## src/rtl/prio_rr_arbiter_pkg.sv

```systemverilog
// Shared types and constants for the priority/round-robin arbiter.
// State encoding is one-hot; register addresses cover the non-priority registers.
package prio_rr_arb_pkg;

    typedef enum logic [2:0] {
        S_IDLE  = 3'b001,
        S_ARB   = 3'b010,
        S_GRANT = 3'b100
    } arb_state_t;

    localparam logic [7:0] ADDR_MASK    = 8'h10;
    localparam logic [7:0] ADDR_STATUS  = 8'h11;
    localparam logic [7:0] ADDR_TIMEOUT = 8'h12;

endpackage

```

## src/rtl/prio_rr_arbiter_if.sv

```systemverilog
// Processor-bus and request/grant bundle for prio_rr_arbiter.
// The master side drives accesses and requests; the slave side is the arbiter.
interface prio_rr_arbiter_if #(
    parameter int NUM_REQ = 8
);
    localparam int IDW = $clog2(NUM_REQ);

    logic [7:0]         paddr_i;
    logic [7:0]         pwdata_i;
    logic               pwrite_i;
    logic               penable_i;
    logic [7:0]         prdata_o;
    logic               pready_o;
    logic               perror_o;
    logic [NUM_REQ-1:0] req_i;
    logic               done_i;
    logic [NUM_REQ-1:0] gnt_o;
    logic [IDW-1:0]     gnt_id_o;
    logic               gnt_valid_o;
    logic               timeout_o;

    modport master (
        output paddr_i, pwdata_i, pwrite_i, penable_i, req_i, done_i,
        input  prdata_o, pready_o, perror_o, gnt_o, gnt_id_o, gnt_valid_o, timeout_o
    );

    modport slave (
        input  paddr_i, pwdata_i, pwrite_i, penable_i, req_i, done_i,
        output prdata_o, pready_o, perror_o, gnt_o, gnt_id_o, gnt_valid_o, timeout_o
    );

endinterface

```

## src/rtl/prio_rr_arbiter_pick.sv

```systemverilog
// Combinational winner selection: highest priority among eligible requests,
// ties resolved by the first index found scanning upward from the round-robin pointer.
module prio_rr_pick #(
    parameter int NUM_REQ = 8,
    parameter int PRIO_W  = 3,
    localparam int IDW    = $clog2(NUM_REQ)
) (
    input  logic [NUM_REQ-1:0]        i_elig,
    input  logic [NUM_REQ*PRIO_W-1:0] i_prio_flat,
    input  logic [IDW-1:0]            i_rr_ptr,
    output logic [IDW-1:0]            o_win_id,
    output logic                      o_any_valid
);
    localparam int SW = IDW + 1;

    logic [SW-1:0]     w_sum;
    logic [IDW-1:0]    w_idx;
    logic [IDW-1:0]    w_best_id;
    logic [PRIO_W-1:0] w_best;
    logic [PRIO_W-1:0] w_cur;
    logic              w_found;

    // Strict '>' keeps the earliest index in scan order among equal maxima.
    always_comb begin
        w_sum     = '0;
        w_idx     = '0;
        w_cur     = '0;
        w_best    = '0;
        w_best_id = '0;
        w_found   = 1'b0;
        for (int k = 0; k < NUM_REQ; k++) begin
            w_sum = {1'b0, i_rr_ptr} + SW'(k);
            if (w_sum >= SW'(NUM_REQ)) begin
                w_sum = w_sum - SW'(NUM_REQ);
            end
            w_idx = w_sum[IDW-1:0];
            w_cur = i_prio_flat[w_idx*PRIO_W +: PRIO_W];
            if (i_elig[w_idx] && (!w_found || (w_cur > w_best))) begin
                w_found   = 1'b1;
                w_best    = w_cur;
                w_best_id = w_idx;
            end
        end
        o_win_id    = w_best_id;
        o_any_valid = w_found;
    end

endmodule

```

## src/rtl/prio_rr_arbiter.sv

```systemverilog
// Priority arbiter with round-robin tie-break, sticky grants and a register file.
// Optional grant watchdog enabled by defining PRIO_RR_ARB_TIMEOUT_EN.
module prio_rr_arbiter
    import prio_rr_arb_pkg::*;
#(
    parameter int NUM_REQ = 8,
    parameter int PRIO_W  = 3,
    parameter int TO_W    = 8
) (
    input  logic             pclk_i,
    input  logic             prst_i,
    prio_rr_arbiter_if.slave bus
);
    localparam int         IDW          = $clog2(NUM_REQ);
    localparam logic [7:0] PRIO_ADDR_HI = 8'(NUM_REQ);

    logic [PRIO_W-1:0]         r_prio [NUM_REQ];
    logic [NUM_REQ-1:0]        r_mask;
    logic [7:0]                r_prdata;
    logic                      r_pready;
    logic                      r_perror;

    arb_state_t                r_state;
    arb_state_t                w_state_nxt;
    logic [NUM_REQ-1:0]        r_gnt;
    logic [NUM_REQ-1:0]        w_gnt_nxt;
    logic [IDW-1:0]            r_gnt_id;
    logic [IDW-1:0]            w_gnt_id_nxt;
    logic                      r_gnt_valid;
    logic                      w_gnt_valid_nxt;
    logic [IDW-1:0]            r_rr_ptr;
    logic [IDW-1:0]            w_rr_ptr_nxt;
    logic [IDW-1:0]            r_last_id;
    logic [IDW-1:0]            w_last_id_nxt;

    logic [NUM_REQ*PRIO_W-1:0] w_prio_flat;
    logic [NUM_REQ-1:0]        w_elig;
    logic [IDW-1:0]            w_win;
    logic                      w_any;
    logic                      w_addr_prio;
    logic                      w_addr_ok;
    logic [7:0]                w_rdata;
    logic                      w_to_hit;
    logic                      w_release;
    logic [TO_W-1:0]           w_limit_rd;

`ifdef PRIO_RR_ARB_TIMEOUT_EN
    logic [TO_W-1:0]           r_limit;
    logic [TO_W-1:0]           r_to_cnt;
    logic                      r_timeout;
`endif

    assign w_elig = bus.req_i & r_mask;

    for (genvar g = 0; g < NUM_REQ; g++) begin : g_flat
        assign w_prio_flat[g*PRIO_W +: PRIO_W] = r_prio[g];
    end

    prio_rr_pick #(
        .NUM_REQ (NUM_REQ),
        .PRIO_W  (PRIO_W)
    ) u_pick (
        .i_elig      (w_elig),
        .i_prio_flat (w_prio_flat),
        .i_rr_ptr    (r_rr_ptr),
        .o_win_id    (w_win),
        .o_any_valid (w_any)
    );

    // Register decode and read mux.
    always_comb begin
        w_addr_prio = (bus.paddr_i < PRIO_ADDR_HI);
        w_addr_ok   = w_addr_prio || (bus.paddr_i == ADDR_MASK) ||
                      (bus.paddr_i == ADDR_STATUS) || (bus.paddr_i == ADDR_TIMEOUT);
        w_rdata     = '0;
        if (w_addr_prio) begin
            w_rdata = 8'(r_prio[bus.paddr_i[IDW-1:0]]);
        end else begin
            case (bus.paddr_i)
                ADDR_MASK:    w_rdata = 8'(r_mask);
                ADDR_STATUS:  w_rdata = {r_gnt_valid, 7'(r_last_id)};
                ADDR_TIMEOUT: w_rdata = 8'(w_limit_rd);
                default:      w_rdata = '0;
            endcase
        end
    end

    always_ff @(posedge pclk_i or posedge prst_i) begin
        if (prst_i) begin
            for (int i = 0; i < NUM_REQ; i++) begin
                r_prio[i] <= '0;
            end
            r_mask   <= '1;
            r_prdata <= '0;
            r_pready <= 1'b0;
            r_perror <= 1'b0;
`ifdef PRIO_RR_ARB_TIMEOUT_EN
            r_limit  <= '1;
`endif
        end else begin
            r_pready <= bus.penable_i;
            r_perror <= bus.penable_i && !w_addr_ok;
            r_prdata <= (bus.penable_i && !bus.pwrite_i && w_addr_ok) ? w_rdata : 8'h00;
            if (bus.penable_i && bus.pwrite_i && w_addr_ok) begin
                if (w_addr_prio) begin
                    r_prio[bus.paddr_i[IDW-1:0]] <= PRIO_W'(bus.pwdata_i);
                end
                if (bus.paddr_i == ADDR_MASK) begin
                    r_mask <= NUM_REQ'(bus.pwdata_i);
                end
`ifdef PRIO_RR_ARB_TIMEOUT_EN
                if (bus.paddr_i == ADDR_TIMEOUT) begin
                    r_limit <= TO_W'(bus.pwdata_i);
                end
`endif
            end
        end
    end

`ifdef PRIO_RR_ARB_TIMEOUT_EN
    // done_i has precedence over the watchdog on the same cycle.
    assign w_to_hit   = (r_state == S_GRANT) && !bus.done_i && (r_to_cnt == r_limit);
    assign w_limit_rd = r_limit;

    always_ff @(posedge pclk_i or posedge prst_i) begin
        if (prst_i) begin
            r_to_cnt  <= '0;
            r_timeout <= 1'b0;
        end else begin
            r_timeout <= w_to_hit;
            if (r_state == S_ARB) begin
                r_to_cnt <= '0;
            end else if (r_state == S_GRANT) begin
                r_to_cnt <= r_to_cnt + 1'b1;
            end
        end
    end

    assign bus.timeout_o = r_timeout;
`else
    assign w_to_hit      = 1'b0;
    assign w_limit_rd    = '0;
    assign bus.timeout_o = 1'b0;
`endif

    assign w_release = bus.done_i || w_to_hit;

    always_ff @(posedge pclk_i or posedge prst_i) begin
        if (prst_i) begin
            r_state     <= S_IDLE;
            r_gnt       <= '0;
            r_gnt_id    <= '0;
            r_gnt_valid <= 1'b0;
            r_rr_ptr    <= '0;
            r_last_id   <= '0;
        end else begin
            r_state     <= w_state_nxt;
            r_gnt       <= w_gnt_nxt;
            r_gnt_id    <= w_gnt_id_nxt;
            r_gnt_valid <= w_gnt_valid_nxt;
            r_rr_ptr    <= w_rr_ptr_nxt;
            r_last_id   <= w_last_id_nxt;
        end
    end

    always_comb begin
        w_state_nxt     = r_state;
        w_gnt_nxt       = r_gnt;
        w_gnt_id_nxt    = r_gnt_id;
        w_gnt_valid_nxt = r_gnt_valid;
        w_rr_ptr_nxt    = r_rr_ptr;
        w_last_id_nxt   = r_last_id;
        case (r_state)
            S_IDLE: begin
                if (|w_elig) begin
                    w_state_nxt = S_ARB;
                end
            end
            S_ARB: begin
                // Requests may have vanished since IDLE saw them.
                if (w_any) begin
                    w_gnt_nxt       = NUM_REQ'(1) << w_win;
                    w_gnt_id_nxt    = w_win;
                    w_gnt_valid_nxt = 1'b1;
                    w_last_id_nxt   = w_win;
                    w_rr_ptr_nxt    = (w_win == IDW'(NUM_REQ - 1)) ? '0 : w_win + 1'b1;
                    w_state_nxt     = S_GRANT;
                end else begin
                    w_state_nxt     = S_IDLE;
                end
            end
            S_GRANT: begin
                if (w_release) begin
                    w_gnt_nxt       = '0;
                    w_gnt_id_nxt    = '0;
                    w_gnt_valid_nxt = 1'b0;
                    w_state_nxt     = (|w_elig) ? S_ARB : S_IDLE;
                end
            end
            default: begin
                w_gnt_nxt       = '0;
                w_gnt_valid_nxt = 1'b0;
                w_state_nxt     = S_IDLE;
            end
        endcase
    end

    assign bus.prdata_o    = r_prdata;
    assign bus.pready_o    = r_pready;
    assign bus.perror_o    = r_perror;
    assign bus.gnt_o       = r_gnt;
    assign bus.gnt_id_o    = r_gnt_id;
    assign bus.gnt_valid_o = r_gnt_valid;

endmodule
```

## src/flat_wrapper.sv

```systemverilog
// flat-port wrapper written by rule: the top's interface ports become plain ports
module prio_rr_arbiter_flat import prio_rr_arb_pkg::*;
#(
    parameter int NUM_REQ = 8,
    parameter int PRIO_W  = 3,
    parameter int TO_W    = 8
)
  (pclk_i, prst_i, bus_paddr_i, bus_pwdata_i, bus_pwrite_i, bus_penable_i, bus_req_i, bus_done_i, bus_prdata_o, bus_pready_o, bus_perror_o, bus_gnt_o, bus_gnt_id_o, bus_gnt_valid_o, bus_timeout_o);
  prio_rr_arbiter_if #(.NUM_REQ(NUM_REQ)) bus_i ();
  input  logic pclk_i;
  input  logic prst_i;
  input wire logic [$bits(bus_i.paddr_i)-1:0] bus_paddr_i;
  input wire logic [$bits(bus_i.pwdata_i)-1:0] bus_pwdata_i;
  input wire logic [$bits(bus_i.pwrite_i)-1:0] bus_pwrite_i;
  input wire logic [$bits(bus_i.penable_i)-1:0] bus_penable_i;
  input wire logic [$bits(bus_i.req_i)-1:0] bus_req_i;
  input wire logic [$bits(bus_i.done_i)-1:0] bus_done_i;
  output wire logic [$bits(bus_i.prdata_o)-1:0] bus_prdata_o;
  output wire logic [$bits(bus_i.pready_o)-1:0] bus_pready_o;
  output wire logic [$bits(bus_i.perror_o)-1:0] bus_perror_o;
  output wire logic [$bits(bus_i.gnt_o)-1:0] bus_gnt_o;
  output wire logic [$bits(bus_i.gnt_id_o)-1:0] bus_gnt_id_o;
  output wire logic [$bits(bus_i.gnt_valid_o)-1:0] bus_gnt_valid_o;
  output wire logic [$bits(bus_i.timeout_o)-1:0] bus_timeout_o;
  assign bus_i.paddr_i = bus_paddr_i;
  assign bus_i.pwdata_i = bus_pwdata_i;
  assign bus_i.pwrite_i = bus_pwrite_i;
  assign bus_i.penable_i = bus_penable_i;
  assign bus_i.req_i = bus_req_i;
  assign bus_i.done_i = bus_done_i;
  assign bus_prdata_o = bus_i.prdata_o;
  assign bus_pready_o = bus_i.pready_o;
  assign bus_perror_o = bus_i.perror_o;
  assign bus_gnt_o = bus_i.gnt_o;
  assign bus_gnt_id_o = bus_i.gnt_id_o;
  assign bus_gnt_valid_o = bus_i.gnt_valid_o;
  assign bus_timeout_o = bus_i.timeout_o;
  prio_rr_arbiter #(.NUM_REQ(NUM_REQ), .PRIO_W(PRIO_W), .TO_W(TO_W)) u_core (.pclk_i(pclk_i), .prst_i(prst_i), .bus(bus_i));
endmodule
```

## config.mk

```make
export PLATFORM = ihp-sg13g2
export DESIGN_NAME = prio_rr_arbiter_flat
export DESIGN_NICKNAME = d
export VERILOG_FILES = /design/src/rtl/prio_rr_arbiter_pkg.sv /design/src/rtl/prio_rr_arbiter_if.sv /design/src/rtl/prio_rr_arbiter_pick.sv /design/src/rtl/prio_rr_arbiter.sv /design/src/flat_wrapper.sv
export SDC_FILE = /design/constraint.sdc
export NUM_CORES = 1
export LEC_CHECK = 0
export ABC_CLOCK_PERIOD_IN_PS = 6100
export BUFFER_PORTS_ARGS = -buffer_cell sg13g2_buf_2
export CAP_MARGIN = 20
export CORE_ASPECT_RATIO = 1.4
export CORE_UTILIZATION = 60
export CTS_CLUSTER_DIAMETER = 200
export DETAILED_ROUTE_END_ITERATION = 8
export MAX_ROUTING_LAYER = Metal4
export PLACE_DENSITY = 0.91
export SYNTH_ARGS = -nofsm -noshare
export SYNTH_HDL_FRONTEND = slang
export SYNTH_SLANG_ARGS = --single-unit
```

## constraint.sdc

```tcl
create_clock -name pclk_i -period 6.1 [get_ports pclk_i]
set_clock_uncertainty 0.1 [all_clocks]
set_input_delay 0.915 -clock pclk_i [delete_from_list [all_inputs] [get_ports pclk_i]]
set_output_delay 0.915 -clock pclk_i [all_outputs]
set_load 0.02 [all_outputs]
```

==> results of run 1 <==
## final timing paths
| check | cells past startpoint | to |
|---|---|---|
| hold reg to reg | 2 | u_core.bus.gnt_o[7]$_DFFE_PP0P_ |
| setup / recovery | 27 | u_core.bus.gnt_o[2]$_DFFE_PP0P_ |
| hold / removal | 2 | u_core.bus.gnt_o[7]$_DFFE_PP0P_ |
| max in group asynchronous | 7 | u_core.r_prio[18]$_DFFE_PP0P_ |
| setup reg to reg | 27 | u_core.bus.gnt_o[2]$_DFFE_PP0P_ |
| min in group asynchronous | 2 | u_core.r_state[0]$_DFFE_PP1P_ |
## metal layers
layer,vias up,GRT usage [%],part of all wire (%)
Metal1,3004,-,-
Metal2,3280,36.2,47
Metal3,725,15.3,35
Metal4,0,3.63,18
Metal5,-,-,0
## cells in the final DEF (no fill, tap or decap), types with 2 or more instances in the layout
master / n
nand2b_1: 30
a21oi_2: 3
mux4_1: 39
buf_16: 16
nor4_1: 8
nand3b_1: 5
nor2_1: 51
mux2_1: 86
or3_1: 4
and3_1: 5
nand4_1: 8
nand2_1: 66
nor2b_1: 35
buf_2: 56
nand3_1: 23
and4_1: 5
a22oi_1: 27
a21oi_1: 38
or2_1: 13
a221oi_1: 24
xnor2_1: 4
o21ai_1: 57
nor3_2: 2
and2_1: 22
a21o_1: 28
inv_1: 29
buf_1: 55
nor3_1: 8
dfrbpq_1: 63
or4_1: 6
nor2b_2: 3
## kinds of logic (layout without fill, tap and decap cells)
kind of cell | count (synthesis) | count (layout) | synth area share [%]
compound gates | 177 | 177 | 15.9
xor+xnor | 5 | 5 | 0.607
buf+inv | 119 | 158 | 9.95
flops | 63 | 63 | 25.8
mux | 125 | 125 | 25.5
other cells | 1 | 1 | 0.0607
simple gates | 297 | 297 | 22.2
## flip-flops by register name, indices dropped and copies added, names as in the netlist
signal	cells
u_core.bus.gnt_id_o	3
u_core.r_rr_ptr	3
u_core.r_state	3
u_core.bus.gnt_o	8
u_core.r_last_id	3
u_core.bus.pready_o	1
u_core.r_mask	8
u_core.r_prio	24
u_core.bus.perror_o	1
u_core.bus.gnt_valid_o	1
u_core.bus.prdata_o	8
## power breakdown
| part | switching [µW] | internal, µW | total (µW) |
|---|---|---|---|
| Combinational | 1230 | 958 | 2190 |
| Sequential | 44.7 | 661 | 706 |
| Clock | 153 | 392 | 545 |
| Total | 1430 | 2010 | 3440 |
## final cells by class
| class | instances | share of cell area, % |
|---|---|---|
| multi-input cells | 604 | 61.0 |
| repair buffers | 111 | 7.20 |
| flip-flops and latches | 63 | 24.5 |
| clock inverters | 1 | 0.0432 |
| inverters | 29 | 1.30 |
| clock buffers | 17 | 5.95 |
| tie cells | 1 | 0.0576 |
## repair_timing
action | in CTS | in global routing
setup endpoints to repair | 0 | 17
setup buffers | 0 | 5
gates resized for setup | 0 | 1
hold endpoints to repair | 0 | 0
## worst max-delay path, stage by stage, from the launching register on
cell and delay [ps]:
dfrbpq_1 270, buf_1 180, buf_1 210, buf_1 290, nor2_1 130, and4_1 110, a221oi_1 280, or4_1 190
nand4_1 230, a221oi_1 310, or3_1 210, buf_1 210, mux2_1 210, a22oi_1 90, nand3_1 160, a221oi_1 330
mux2_1 230, and3_1 100, o21ai_1 250, a22oi_1 150, nand3b_1 170, a221oi_1 240, buf_2 160, nand2b_1 110
nand2_1 80, mux2_1 240, nand3_1 210, o21ai_1 160
## stage by stage
stage               instances  utilization [%]
finish                    826             65.1
global route              826             65.1
CTS                       821             64.9
detailed placement        803             61.0
global placement          803             61.0
floorplan                 787                -
==> metrics, run 1 <==
status complete, but fails checks; violated checks fanout limit; crit end category flop; max-fanout violation count 1; FMAX 173 MHz; DP Worst Slack 313 ps; ys flop type dfrbpq_1; final wirelength 30.6 mm; Remaining Overflow, GRT 0; global-route wire length before repair 46.9 mm; Starting DRT DRC Count 829; clock-pin slew on the worst setup and hold paths 30 ps; count of input and output buffers 50; Post-Syn Area 12000 µm²; worst vdd ir 0.00525 V; synth top area cells dfrbpq_1 (26%), mux2_1 (13%), mux4_1 (12%); Slew headroom 78.6%; hold path startpoint u_core.bus.gnt_o[7]$_DFFE_PP0P_; CTS tree done; Slew @ Worst Pin 536 ps; Hold Slack 192 ps; Power per Cell Area 273 nW/µm²; hold_buf cts 0; R2R Path Start u_core.r_rr_ptr[0]$_DFFE_PP0P_; FILL cells 865; Wirelength per Cell 37.0 µm; height of the die 202 µm; worst min-delay path class flop to flop; vias in the first global route 6403; Final Hold Viols 0; Initial Util 61.8%; CP Max Fanout 8; Distinct cells, synth 39; most common library cells after synthesis mux2_1 (86), nand2_1 (66), dfrbpq_1 (63), o21ai_1 (57); Worst Path Required 6150 ps; CTS max path bufs 2; Final WS setup 310 ps; Placement Cell Area 11800 µm²; Antenna diodes 0; final setup fails 0; Seq/Total Area, Yosys 25.8%; Slew Limit Fails 0; I/O pin cnt 52; Final min period 5790 ps; vias per inst 8.49; Avg Synthesized Cell Area 15.2 µm²; Synth-to-Final Area Change 5.31%; largest net degree at the start of global routing 17; Die Area 31200 µm²; Final Power 3440 µW; Vias 7009; row cnt 43; post-route cell area 12600 µm²; Nets 856; All-Layer GR Usage 18.1%; initial antenna violation count 0; CTS Root Cell buf_8; Tap Cells 0; H-tree levels 4; post-synth top area share 25.8%; CP startpoint kind flop; HPWL Detailed 20.5 mm; # DRC 0; static leakage 0.519 µW; Die Wd 154 µm; core area 19300 µm²; crit path launch u_core.r_rr_ptr[0]$_DFFE_PP0P_; register area 3090 µm²; cts bufs inserted 17; CP arrival 5840 ps; Crit Path Class flop to flop; Metal4 Wirelength 5.51 mm; max_cap viols 0; leading area contributor after synthesis dfrbpq_1; CTS Sinks 63; Cells after Synth 787; Seq cells post-synth 63; setup slack, reg-to-reg 310 ps; worst skew pair latency 300 ps; yosys warns 1; first-pass iteration count of the detailed router 5; Metal3 wire len 10.7 mm; share of layout cells above drive strength 1 10.3%; final setup TNS 0 ps; multi-input logic area 7680 µm²; fin crit share 94.9%; Metal2 Wirelength 14.4 mm; RePlAce Congestion 0.680; cell with the most instances after synthesis mux2_1; Synth Net Count 816; remaining antenna violation count after routing 0
(Power assumes the default switching activity.)
==> run 2, diff against run 1 <==
--- a/config.mk
+++ b/config.mk
@@ -9,11 +9,11 @@
 export BUFFER_PORTS_ARGS = -buffer_cell sg13g2_buf_2
 export CAP_MARGIN = 20
 export CORE_ASPECT_RATIO = 1.4
-export CORE_UTILIZATION = 60
+export CORE_UTILIZATION = 30
 export CTS_CLUSTER_DIAMETER = 200
 export DETAILED_ROUTE_END_ITERATION = 8
 export MAX_ROUTING_LAYER = Metal4
-export PLACE_DENSITY = 0.91
+export PLACE_DENSITY = 0.56
 export SYNTH_ARGS = -nofsm -noshare
 export SYNTH_HDL_FRONTEND = slang
 export SYNTH_SLANG_ARGS = --single-unit
==> run 2 against run 1 <==
Against the previous run: the run now ends clean; critical path depth shrank 2; count of clock-buffer cells in the layout grew 8; worst hold slack lost 12 ps.
==> metrics, run 2 (synthesized netlist as in run 1, its figures left out) <==
worst min-delay path class flop to flop; clock-pin slew on the worst setup and hold paths 20 ps; max-fanout violation count 0; vias in the first global route 5998; Antenna diodes 0; Remaining Overflow, GRT 0; count of input and output buffers 50; CP arrival 5530 ps; All-Layer GR Usage 9.14%; # DRC 0; Final min period 5490 ps; CTS tree done; share of layout cells above drive strength 1 11.0%; setup slack, reg-to-reg 610 ps; CTS Sinks 63; CP Max Fanout 8; cts bufs inserted 25; R2R Path Start u_core.r_rr_ptr[0]$_DFFE_PP0P_; worst vdd ir 0.00645 V; RePlAce Congestion 0.634; Final Power 3380 µW; Power per Cell Area 268 nW/µm²; global-route wire length before repair 42.1 mm; vias per inst 7.36; max_cap viols 0; static leakage 1.74 µW; Starting DRT DRC Count 405; most frequent cells in the layout mux2_1 (86), nand2_1 (66), dfrbpq_1 (63), buf_1 (58), o21ai_1 (57); post-cts sizing count 0; initial antenna violation count 0; crit end category flop; Slew Limit Fails 0; max reg flops 24; HPWL Detailed 22.2 mm; CTS max path bufs 3; Nets 866; fin crit share 89.9%; multi-input logic area 7680 µm²; first-pass iteration count of the detailed router 4; final wirelength 27.6 mm; commonest non-fill, non-tap cell in the layout mux2_1; remaining antenna violation count after routing 0; status completed; CP startpoint kind flop; FMAX 182 MHz; Crit Path Class flop to flop; Initial Util 30.3%; row cnt 62; register area 3090 µm²; Vias 6157; Die Area 55300 µm²; I/O pin cnt 52; Final Hold Viols 0; hold path cells 2; H-tree levels 4; Tap Cells 0; Die Wd 204 µm; largest net degree at the start of global routing 9; Worst Hold End u_core.bus.gnt_o[7]$_DFFE_PP0P_; Synth-to-Final Area Change 5.66%; R2R depth 25; height of the die 271 µm; core area 39500 µm²; Wirelength per Cell 33.0 µm; final setup fails 0; worst skew pair latency 280 ps; r2r endpoint u_core.bus.gnt_o[3]$_DFFE_PP0P_; final setup TNS 0 ps; Slew @ Worst Pin 535 ps; Slew headroom 78.6%; hold path startpoint u_core.bus.gnt_o[7]$_DFFE_PP0P_; FILL cells 2619; unrepaired setup endpoints after global routing no; CTS Root Cell buf_8; Biggest register u_core.r_prio; Worst Path Required 6150 ps
run 2: routing by layer:
metal   global-route usage (%)  vias up  wire, µm
Metal5                       -        -         0
Metal4                   0.348        0      1550
Metal3                    8.13      205      9880
Metal2                    19.2     2933     16200
Metal1                       -     3019         -
run 2: worst max path at each step:
| stage | depth (start not counted) | startpoint | end | slack [ps] |
|---|---|---|---|---|
| finish | 25 | u_core.r_rr_ptr[0]$_DFFE_PP0P_ | u_core.bus.gnt_o[3]$_DFFE_PP0P_ | 610 |
| global route | 26 | u_core.r_rr_ptr[2]$_DFFE_PP0P_ | u_core.bus.gnt_o[2]$_DFFE_PP0P_ | 100 |
| CTS | 25 | u_core.r_rr_ptr[1]$_DFFE_PP0P_ | u_core.bus.gnt_o[3]$_DFFE_PP0P_ | 500 |
| detailed placement | 24 | bus_req_i[7] | u_core.bus.gnt_o[3]$_DFFE_PP0P_ | 270 |
| global placement | 24 | bus_req_i[3] | u_core.bus.gnt_o[2]$_DFFE_PP0P_ | 410 |
| floorplan | 28 | bus_req_i[3] | u_core.r_rr_ptr[2]$_DFFE_PP0P_ | 1420 |
run 2: cell type report:
cell class                 instances  share of cell area [%]
inverter                          29                    1.29
timing repair buffer             113                    7.39
clock inverter                     1                  0.0431
clock buffer                      25                    6.04
multi-input combinational        604                    60.8
sequential                        63                    24.4
tie                                1                  0.0574
run 2: metrics by stage:
| stage | area (µm²) | cells | setup slack, ps | util (%) | hold WS (ps) |
|---|---|---|---|---|---|
| after floorplan | 12000 | 787 | 1420 | - | 155 |
| after global placement | 11900 | 808 | 407 | 30.0 | 175 |
| after detailed placement | 11900 | 808 | 271 | 30.0 | 177 |
| after CTS | 12600 | 834 | 503 | 32.0 | 184 |
| after global routing | 12600 | 836 | 104 | 32.0 | 193 |
| final | 12600 | 836 | 614 | 32.0 | 180 |
run 2: power breakdown:
| group | total [µW] | internal (µW) | switching [µW] |
|---|---|---|---|
| clock | 553 | 393 | 159 |
| sequential | 710 | 661 | 48.3 |
| combinational | 2120 | 953 | 1170 |
run 2: what timing repair did:
| item | CTS | global route |
|---|---|---|
| setup endpoints to repair | 0 | 15 |
| hold buffers | 0 | 0 |
| setup buffers | 0 | 2 |
run 2: worst max-delay path, stage by stage, from the launching register on:
cell	delay (ps)
dfrbpq_1	360
buf_8	170
and2_1	110
xnor2_1	310
mux2_1	290
or4_1	150
nand4_1	250
a221oi_1	340
or3_1	240
buf_1	200
mux2_1	260
a221oi_1	160
nand2b_1	130
a221oi_1	290
o21ai_1	320
mux2_1	190
o21ai_1	140
a22oi_1	170
nand3b_1	150
a221oi_1	170
buf_2	150
nand2b_1	110
nand2_1	70
mux2_1	210
nand3_1	200
o21ai_1	130
==> run 3, diff against run 2 <==
--- a/config.mk
+++ b/config.mk
@@ -5,7 +5,7 @@
 export SDC_FILE = /design/constraint.sdc
 export NUM_CORES = 1
 export LEC_CHECK = 0
-export ABC_CLOCK_PERIOD_IN_PS = 6100
+export ABC_CLOCK_PERIOD_IN_PS = 6600
 export BUFFER_PORTS_ARGS = -buffer_cell sg13g2_buf_2
 export CAP_MARGIN = 20
 export CORE_ASPECT_RATIO = 1.4
@@ -14,6 +14,7 @@
 export DETAILED_ROUTE_END_ITERATION = 8
 export MAX_ROUTING_LAYER = Metal4
 export PLACE_DENSITY = 0.56
+export REMOVE_ABC_BUFFERS = 1
 export SYNTH_ARGS = -nofsm -noshare
 export SYNTH_HDL_FRONTEND = slang
 export SYNTH_SLANG_ARGS = --single-unit
==> constraint.sdc (replaced) <==
create_clock -name pclk_i -period 6.6 [get_ports pclk_i]
set_clock_uncertainty 0.1 [all_clocks]
set_input_delay 0.99 -clock pclk_i [delete_from_list [all_inputs] [get_ports pclk_i]]
set_output_delay 0.99 -clock pclk_i [all_outputs]
set_load 0.02 [all_outputs]
==> run 3 against run 2 <==
Against the previous run: the run now ends with fanout limit unresolved; critical endpoint is now u_core.r_rr_ptr[2]$_DFFE_PP0P_; global-route usage fell by 0.059 points; fmax down 6.3%; worst hold slack better by 2.3 ps; via count fell by 0.96%; count of clock-buffer cells in the layout down 8; sequential power down 8.3%; clock power down 8.3%; highest routed layer unchanged; design area fell by 0.92%.
==> metrics, run 3 (synthesized netlist as in run 1, its figures left out) <==
Slew Limit Fails 0; Slew headroom 76.0%; share of layout cells above drive strength 1 9.79%; r2r endpoint u_core.r_rr_ptr[2]$_DFFE_PP0P_; CTS max path bufs 2; CP Max Fanout 8; CTS Root Cell buf_8; Slew @ Worst Pin 602 ps; remaining antenna violation count after routing 0; status complete, but fails checks; row cnt 62; count of input and output buffers 50; Vias 6098; final setup fails 0; clock-pin slew on the worst setup and hold paths 30 ps; static leakage 1.74 µW; vias in the first global route 5995; max reg flops 24; Worst Hold End u_core.bus.gnt_o[0]$_DFFE_PP0P_; Die Wd 204 µm; hold path cells 2; R2R Path Start u_core.r_rr_ptr[2]$_DFFE_PP0P_; Remaining Overflow, GRT 0; final wirelength 26.9 mm; initial antenna violation count 0; FMAX 171 MHz; final setup TNS 0 ps; worst vdd ir 0.00415 V; setup bufs post-CTS 0; max-fanout violation count 1; H-tree levels 4; max_cap viols 0; height of the die 271 µm; All-Layer GR Usage 9.08%; global-route wire length before repair 41.6 mm; FILL cells 2627; final core occ 31.7%; Nets 847; I/O pin cnt 52; first-pass iteration count of the detailed router 5; Die Area 55300 µm²; CTS Sinks 63; setup slack, reg-to-reg 750 ps; violated checks fanout limit; Biggest register u_core.r_prio; hold_buf cts 0; largest net degree at the start of global routing 17; # DRC 0; Final Hold Viols 0; HPWL Detailed 22.0 mm; fin crit share 88.7%; Crit Path Class flop to flop; R2R depth 27; hold path startpoint u_core.bus.gnt_o[0]$_DFFE_PP0P_; most frequent cells in the layout mux2_1 (86), nand2_1 (66), dfrbpq_1 (63), o21ai_1 (57); worst min-delay path class flop to flop; Worst Path Required 6670 ps; worst skew pair latency 290 ps; CTS tree done; commonest non-fill, non-tap cell in the layout mux2_1; Antenna diodes 0; post-cts sizing count 0; Wirelength per Cell 32.9 µm; Tap Cells 0; unrepaired setup endpoints after global routing no; Synth-to-Final Area Change 4.69%; CP startpoint kind flop; Power per Cell Area 247 nW/µm²; cts bufs inserted 17; Final min period 5850 ps; Initial Util 30.3%; Starting DRT DRC Count 423; RePlAce Congestion 0.664; crit end category flop; CP arrival 5930 ps; core area 39500 µm²; vias per inst 7.46
run 3: area by class of cell:
type                            instances  area (µm²)  share of cell area (%)
Clock inverter                          1        5.44                  0.0435
Tie cell                                1        7.26                  0.0580
Clock buffer                           17         749                    5.98
Inverter                               29         163                    1.30
Timing Repair Buffer                  102         833                    6.65
Multi-Input combinational cell        604        7680                    61.3
Sequential cell                        63        3090                    24.6
run 3: how the worst max path moves through the flow:
stage	startpoint	endpoint	slack [ps]
2_1_floorplan	u_core.r_rr_ptr[1]$_DFFE_PP0P_	u_core.r_rr_ptr[2]$_DFFE_PP0P_	780
3_3_place_gp	bus_req_i[7]	u_core.r_rr_ptr[2]$_DFFE_PP0P_	780
3_5_place_dp	bus_req_i[3]	u_core.r_rr_ptr[2]$_DFFE_PP0P_	590
4_1_cts	u_core.r_rr_ptr[1]$_DFFE_PP0P_	u_core.r_rr_ptr[2]$_DFFE_PP0P_	830
5_1_grt	u_core.r_rr_ptr[2]$_DFFE_PP0P_	u_core.r_rr_ptr[2]$_DFFE_PP0P_	300
6_report	u_core.r_rr_ptr[2]$_DFFE_PP0P_	u_core.r_rr_ptr[2]$_DFFE_PP0P_	750
run 3: where the power goes:
part           switching [µW]  internal, µW  total [µW]
clock network             143           362         507
logic                    1080           865        1940
registers                40.0           611         651
total                    1260          1840        3100
run 3: worst max-delay path: stages, from the launching register on:
cell      delay (ps)
dfrbpq_1         270
buf_1            230
buf_1            220
buf_1            240
mux4_1           180
mux2_1           190
inv_1             90
or4_1            110
nand4_1          250
a221oi_1         330
or3_1            220
buf_1            200
mux2_1           220
a22oi_1           90
nand3_1          180
a221oi_1         320
o21ai_1          260
buf_1            210
mux2_1           200
a21o_1           120
a22oi_1           70
nand3b_1         150
a221oi_1         440
or4_1            220
nand4_1          170
a221oi_1         220
xor2_1           150
o21ai_1           70
run 3: through the flow:
step / power [µW] / setup WS [ps] / instances / area [µm²] / hold slack [ps]
floorplan: 2160 / 778 / 697 / 10900 / 155
global placement: 2580 / 775 / 799 / 11800 / 176
detailed placement: 2580 / 587 / 799 / 11800 / 177
CTS: 3100 / 832 / 817 / 12500 / 186
global route: 3290 / 299 / 817 / 12500 / 195
finish: 3100 / 746 / 817 / 12500 / 182
run 3: metal layers:
layer,up-vias,routed length [µm],track usage (%)
Metal4,0,1870,0.340
Metal3,236,9880,8.19
Metal5,-,0,-
Metal2,2881,15200,19.0
Metal1,2981,-,-
